### config.mk
export PLATFORM = ihp-sg13g2
export DESIGN_NAME = dtc_rr_scheduler
export DESIGN_NICKNAME = d
export VERILOG_FILES = /design/src/rtl/dtc_rr_scheduler.sv
export SDC_FILE = /design/constraint.sdc
export NUM_CORES = 1
export LEC_CHECK = 0
export BUFFER_PORTS_ARGS = -buffer_cell sg13g2_buf_1
export CAP_MARGIN = 25
export CORE_UTILIZATION = 52
export CTS_CLUSTER_SIZE = 6
export DETAILED_ROUTE_END_ITERATION = 7
export HOLD_SLACK_MARGIN = 0.03
export PLACE_DENSITY_LB_ADDON = 0.05
export SLEW_MARGIN = 30
export SYNTH_ARGS = -nofsm -noshare
export SYNTH_HDL_FRONTEND = slang
export SYNTH_SLANG_ARGS = --single-unit
### constraint.sdc
create_clock -name clk -period 1.8 [get_ports clk]
set_input_delay 0 -clock clk [delete_from_list [all_inputs] [get_ports clk]]
set_output_delay 0 -clock clk [all_outputs]
set_load 0.05 [all_outputs]
### src/rtl/dtc_rr_scheduler.sv
// Round-robin scheduler sharing one combinational decision-tree classifier among NUM_REQ requesters.
// Optional macro DTC_SCHED_STATS_EN adds saturating completion counters stat_total / stat_ones.
module dtc_rr_scheduler #(
  parameter int NUM_REQ = 4,
  parameter int FEAT_W  = 12
) (
  input  logic                      clk,
  input  logic                      rst,
  input  logic [NUM_REQ-1:0]        req_valid,
  input  logic [NUM_REQ*FEAT_W-1:0] req_feat,
  output logic [NUM_REQ-1:0]        req_ready,
  output logic [FEAT_W-1:0]         cls_inp,
  input  logic                      cls_outp,
  output logic [NUM_REQ-1:0]        rsp_valid,
  output logic                      rsp_class,
  input  logic [NUM_REQ-1:0]        rsp_ready,
`ifdef DTC_SCHED_STATS_EN
  output logic [15:0]               stat_total,
  output logic [15:0]               stat_ones,
`endif
  output logic                      busy
);

  localparam int GW = (NUM_REQ > 1) ? $clog2(NUM_REQ) : 1;

  typedef enum logic [1:0] {IDLE, EVAL, RESP} state_e;

  state_e            state_q, state_d;
  logic [FEAT_W-1:0] feat_q, feat_d;
  logic [GW-1:0]     grant_q, grant_d;
  logic [GW-1:0]     rr_ptr_q, rr_ptr_d;
  logic              class_q, class_d;

  logic              arb_found;
  logic [GW-1:0]     arb_sel;
  logic [GW-1:0]     grant_nxt;
  logic              done;
  int                arb_idx;

  // Scan upward from rr_ptr with wrap-around; first pending requester wins.
  always_comb begin
    arb_found = 1'b0;
    arb_sel   = '0;
    arb_idx   = 0;
    for (int k = 0; k < NUM_REQ; k++) begin
      arb_idx = int'(rr_ptr_q) + k;
      if (arb_idx >= NUM_REQ) arb_idx = arb_idx - NUM_REQ;
      if (!arb_found && req_valid[arb_idx]) begin
        arb_found = 1'b1;
        arb_sel   = GW'(arb_idx);
      end
    end
  end

  assign grant_nxt = (int'(grant_q) == NUM_REQ - 1) ? '0 : grant_q + GW'(1);

  always_comb begin
    state_d   = state_q;
    feat_d    = feat_q;
    grant_d   = grant_q;
    class_d   = class_q;
    rr_ptr_d  = rr_ptr_q;
    req_ready = '0;
    rsp_valid = '0;
    rsp_class = 1'b0;
    done      = 1'b0;
    case (state_q)
      IDLE: begin
        if (arb_found) begin
          req_ready[arb_sel] = 1'b1;
          feat_d             = req_feat[int'(arb_sel)*FEAT_W +: FEAT_W];
          grant_d            = arb_sel;
          state_d            = EVAL;
        end
      end
      EVAL: begin
        class_d = cls_outp;
        state_d = RESP;
      end
      RESP: begin
        rsp_valid[grant_q] = 1'b1;
        rsp_class          = class_q;
        // Only the granted requester's ready can retire the result.
        if (rsp_ready[grant_q]) begin
          done     = 1'b1;
          rr_ptr_d = grant_nxt;
          state_d  = IDLE;
        end
      end
      default: state_d = IDLE;
    endcase
  end

  always_ff @(posedge clk) begin
    if (rst) begin
      state_q  <= IDLE;
      feat_q   <= '0;
      grant_q  <= '0;
      rr_ptr_q <= '0;
      class_q  <= 1'b0;
    end else begin
      state_q  <= state_d;
      feat_q   <= feat_d;
      grant_q  <= grant_d;
      rr_ptr_q <= rr_ptr_d;
      class_q  <= class_d;
    end
  end

  assign cls_inp = feat_q;
  assign busy    = (state_q != IDLE);

`ifdef DTC_SCHED_STATS_EN
  logic [15:0] stat_total_q, stat_total_d;
  logic [15:0] stat_ones_q, stat_ones_d;

  always_comb begin
    stat_total_d = stat_total_q;
    stat_ones_d  = stat_ones_q;
    if (done) begin
      if (stat_total_q != 16'hFFFF) stat_total_d = stat_total_q + 16'd1;
      if (class_q && (stat_ones_q != 16'hFFFF)) stat_ones_d = stat_ones_q + 16'd1;
    end
  end

  always_ff @(posedge clk) begin
    if (rst) begin
      stat_total_q <= '0;
      stat_ones_q  <= '0;
    end else begin
      stat_total_q <= stat_total_d;
      stat_ones_q  <= stat_ones_d;
    end
  end

  assign stat_total = stat_total_q;
  assign stat_ones  = stat_ones_q;
`endif

endmodule
==> results.md <==
* Status: completed
* Worst Skew at 2.13 ps
* DRT antenna net count at 0
* Seq pwr share at 54.6%
* Most common flop cell mapped by yosys: dfrbpq_1
* Clock transition at path regs at 40 ps
* CP Data Required Time at 1840 ps
* Setup bufs post-CTS at 0
* Root buf cell: buf_4
* GRT Total Usage at 8.30%
* Final setup TNS at 0 ps
* Slew HR at 86.8%
* Worst Setup Path Type: flop to flop
* Tap Cells at 0
* Post-DP HPWL at 5.59 mm
* PD cells at 345 mW/mm²
* Final hold slack at 59.6 ps
* CTS Hold Buffers Added at 1
* N_diodes at 0
* Slowest cell on crit path: dfrbpq_1
* Cell with the most instances after synthesis: o21ai_1
* DR DRC count at 0
* Wirelength per Cell at 22.5 µm
* Crit Path Max Fanout at 8
* Worst hold path type: input port to flop
* Final Cycle Share at 81.9%
* Port-buffer cells at 80
* Max-fanout violation count at 0
* Dpl ws at 393 ps
* Worst setup EP type: flop
* Fin. max-slew vios at 0
* Worst Setup Start Kind: flop
* Routability cong. at 0.544
* Seq/Total Area, Yosys at 34.5%
* CTS Buffer Depth at 2
* H-tree Lvls at 2
* Worst slew pin tran at 330 ps
* CTS buffer count at 5
* Internal cell power at 860 µW
* CP bufs+invs at 2
* Fraction of layout cells with a size suffix above 1 at 3.38%
* RSZ-0062 raised after global routing: no
* Worst stage delay on the critical path at 250 ps
* Core area at 0.00487 mm²
* Worst skew pair latency at 190 ps
* Peak supply drop at 0.00414 V
* Top cells by count, synth: 28 x o21ai_1, 27 x a221oi_1, 20 x inv_1
* I/O pin count at 81
* First-pass GRT wire length at 10.5 mm
* Clock sink count at 19
* CP arrival at 1510 ps
* Via count at 1623
* Crit path max-delay family: buffers and inverters
* Final setup violation count at 0
* Net count, final at 356
* Largest net degree at the start of global routing at 9
* Vias in the first global route at 1720
* Period minus WS final at 1480 ps
* CTS resizes at 0
* Comb power frac at 28.7%
* Sw Pwr at 336 µW
* Net Sw Frac at 28.1%
* Die height at 107 µm
* CP dominant cell by count: buf_1
* Initial antenna violation count at 0
* Hold Vio Cnt, Final at 0
* Die area at 0.0115 mm²
* Gate Count Post-Synth at 184
* CTS tree: done
* Via-per-instance ratio at 5.48
* Clk pwr share at 16.7%
* Seq cells post-synth at 19
* DRT iter0 DRCs at 60
* TritonRoute pass-1 iters at 4
* Area Growth Syn to Fin at 28.4%
* Yosys cell types at 25
* # rows at 18
* Top cell type by total area after synthesis: dfrbpq_1
* Syn. warnings at 1
* Post-Route WL at 6.65 mm
* Share of the synthesized area in the top cell type at 34.5%
* Die width at 107 µm
* Synth area leaders: dfrbpq_1 34%, a221oi_1 15%, o21ai_1 9.4%
* Syn Std Cell Area at 0.00270 mm²
* Initial Util at 55.5%
* MaxCap Viol Count at 0
* Leak at 0.102 µW
* Syn Area/Cell at 14.7 µm²
* Crit path cell chain: buf_1, nand2b_1, a21oi_1, nor3_2, buf_1, mux2_1, a221oi_1
* Maximum clock frequency at 678 MHz
* Total gr overflow at 0
* Fin worst setup slack at 325 ps
[through the flow]
stage	util [%]	total power [µW]	std cells	area [µm²]
after floorplan	-	907	202	2830
after global placement	69.3	995	289	3370
after detailed placement	69.3	999	289	3370
after CTS	71.3	1200	296	3470
after global routing	71.3	1260	296	3470
final	71.3	1200	296	3470
[worst paths after layout]
path	depth (start not counted)	endpoint	slack [ps]	from
worst max-delay path	7	cls_inp[0]	320	rr_ptr_q[1]
worst min register to register	2	class_q	300	class_q
worst min-delay path	2	cls_inp[6]	60	rst
worst max register to register	7	cls_inp[0]	320	rr_ptr_q[1]
[metal layers]
| metal | track usage (%) | wire, µm |
|---|---|---|
| Metal2 | 21.8 | 3650 |
| Metal3 | 12.6 | 2880 |
| Metal4 | 0 | 126 |
| Metal5 | 0 | 0 |
[state kept, by name, summed over array words and instances, names as in the netlist]
signal    flops
cls_inp      12
grant_q       2
rr_ptr_q      2
state_q       2
class_q       1
[cells in the final DEF (no fill, tap or decap), drive strengths merged]
cell type / n
a21o: 1
a21oi: 10
a221oi: 27
and2: 4
buf: 107
dfrbpq: 19
dlygate4sd3: 1
inv: 21
mux2: 12
mux4: 1
nand2: 9
nand2b: 8
nand3b: 3
nor2: 12
nor2b: 5
nor3: 5
nor4: 1
o21ai: 28
or2: 2
tiehi: 19
xnor2: 1
[area by class of cell]
type                    instances  area, µm²
flip-flops and latches         19        931
repair buffers                103        762
clock buffers                   5       72.6
tie cells                      19        138
clock inverters                 1       5.44
inverters                      20        109
multi-input cells             129       1450
fillers                       257       1400
[power by group through the flow]
stage	sequential [µW]	combinational, µW	clock, µW
2_1_floorplan	717	189	0
3_3_place_gp	658	337	0
3_5_place_dp	660	339	0
4_1_cts	653	343	205
5_1_grt	657	375	223
6_report	653	343	200
[worst reg2reg max path: cells and delay by family, from the launching register on]
family	cells	stage delay [ps]
buf+inv	2	370
compound gates	2	260
flops	1	250
simple gates	2	220
mux	1	220
[kinds of logic after synthesis]
group,synth area share (%)
compound gates,27.8
xor+xnor,0.538
buf+inv,11.6
flops,34.5
mux,9.48
other cells,0.269
simple gates,15.9
No activity file was read; power rests on OpenSTA's default activity.
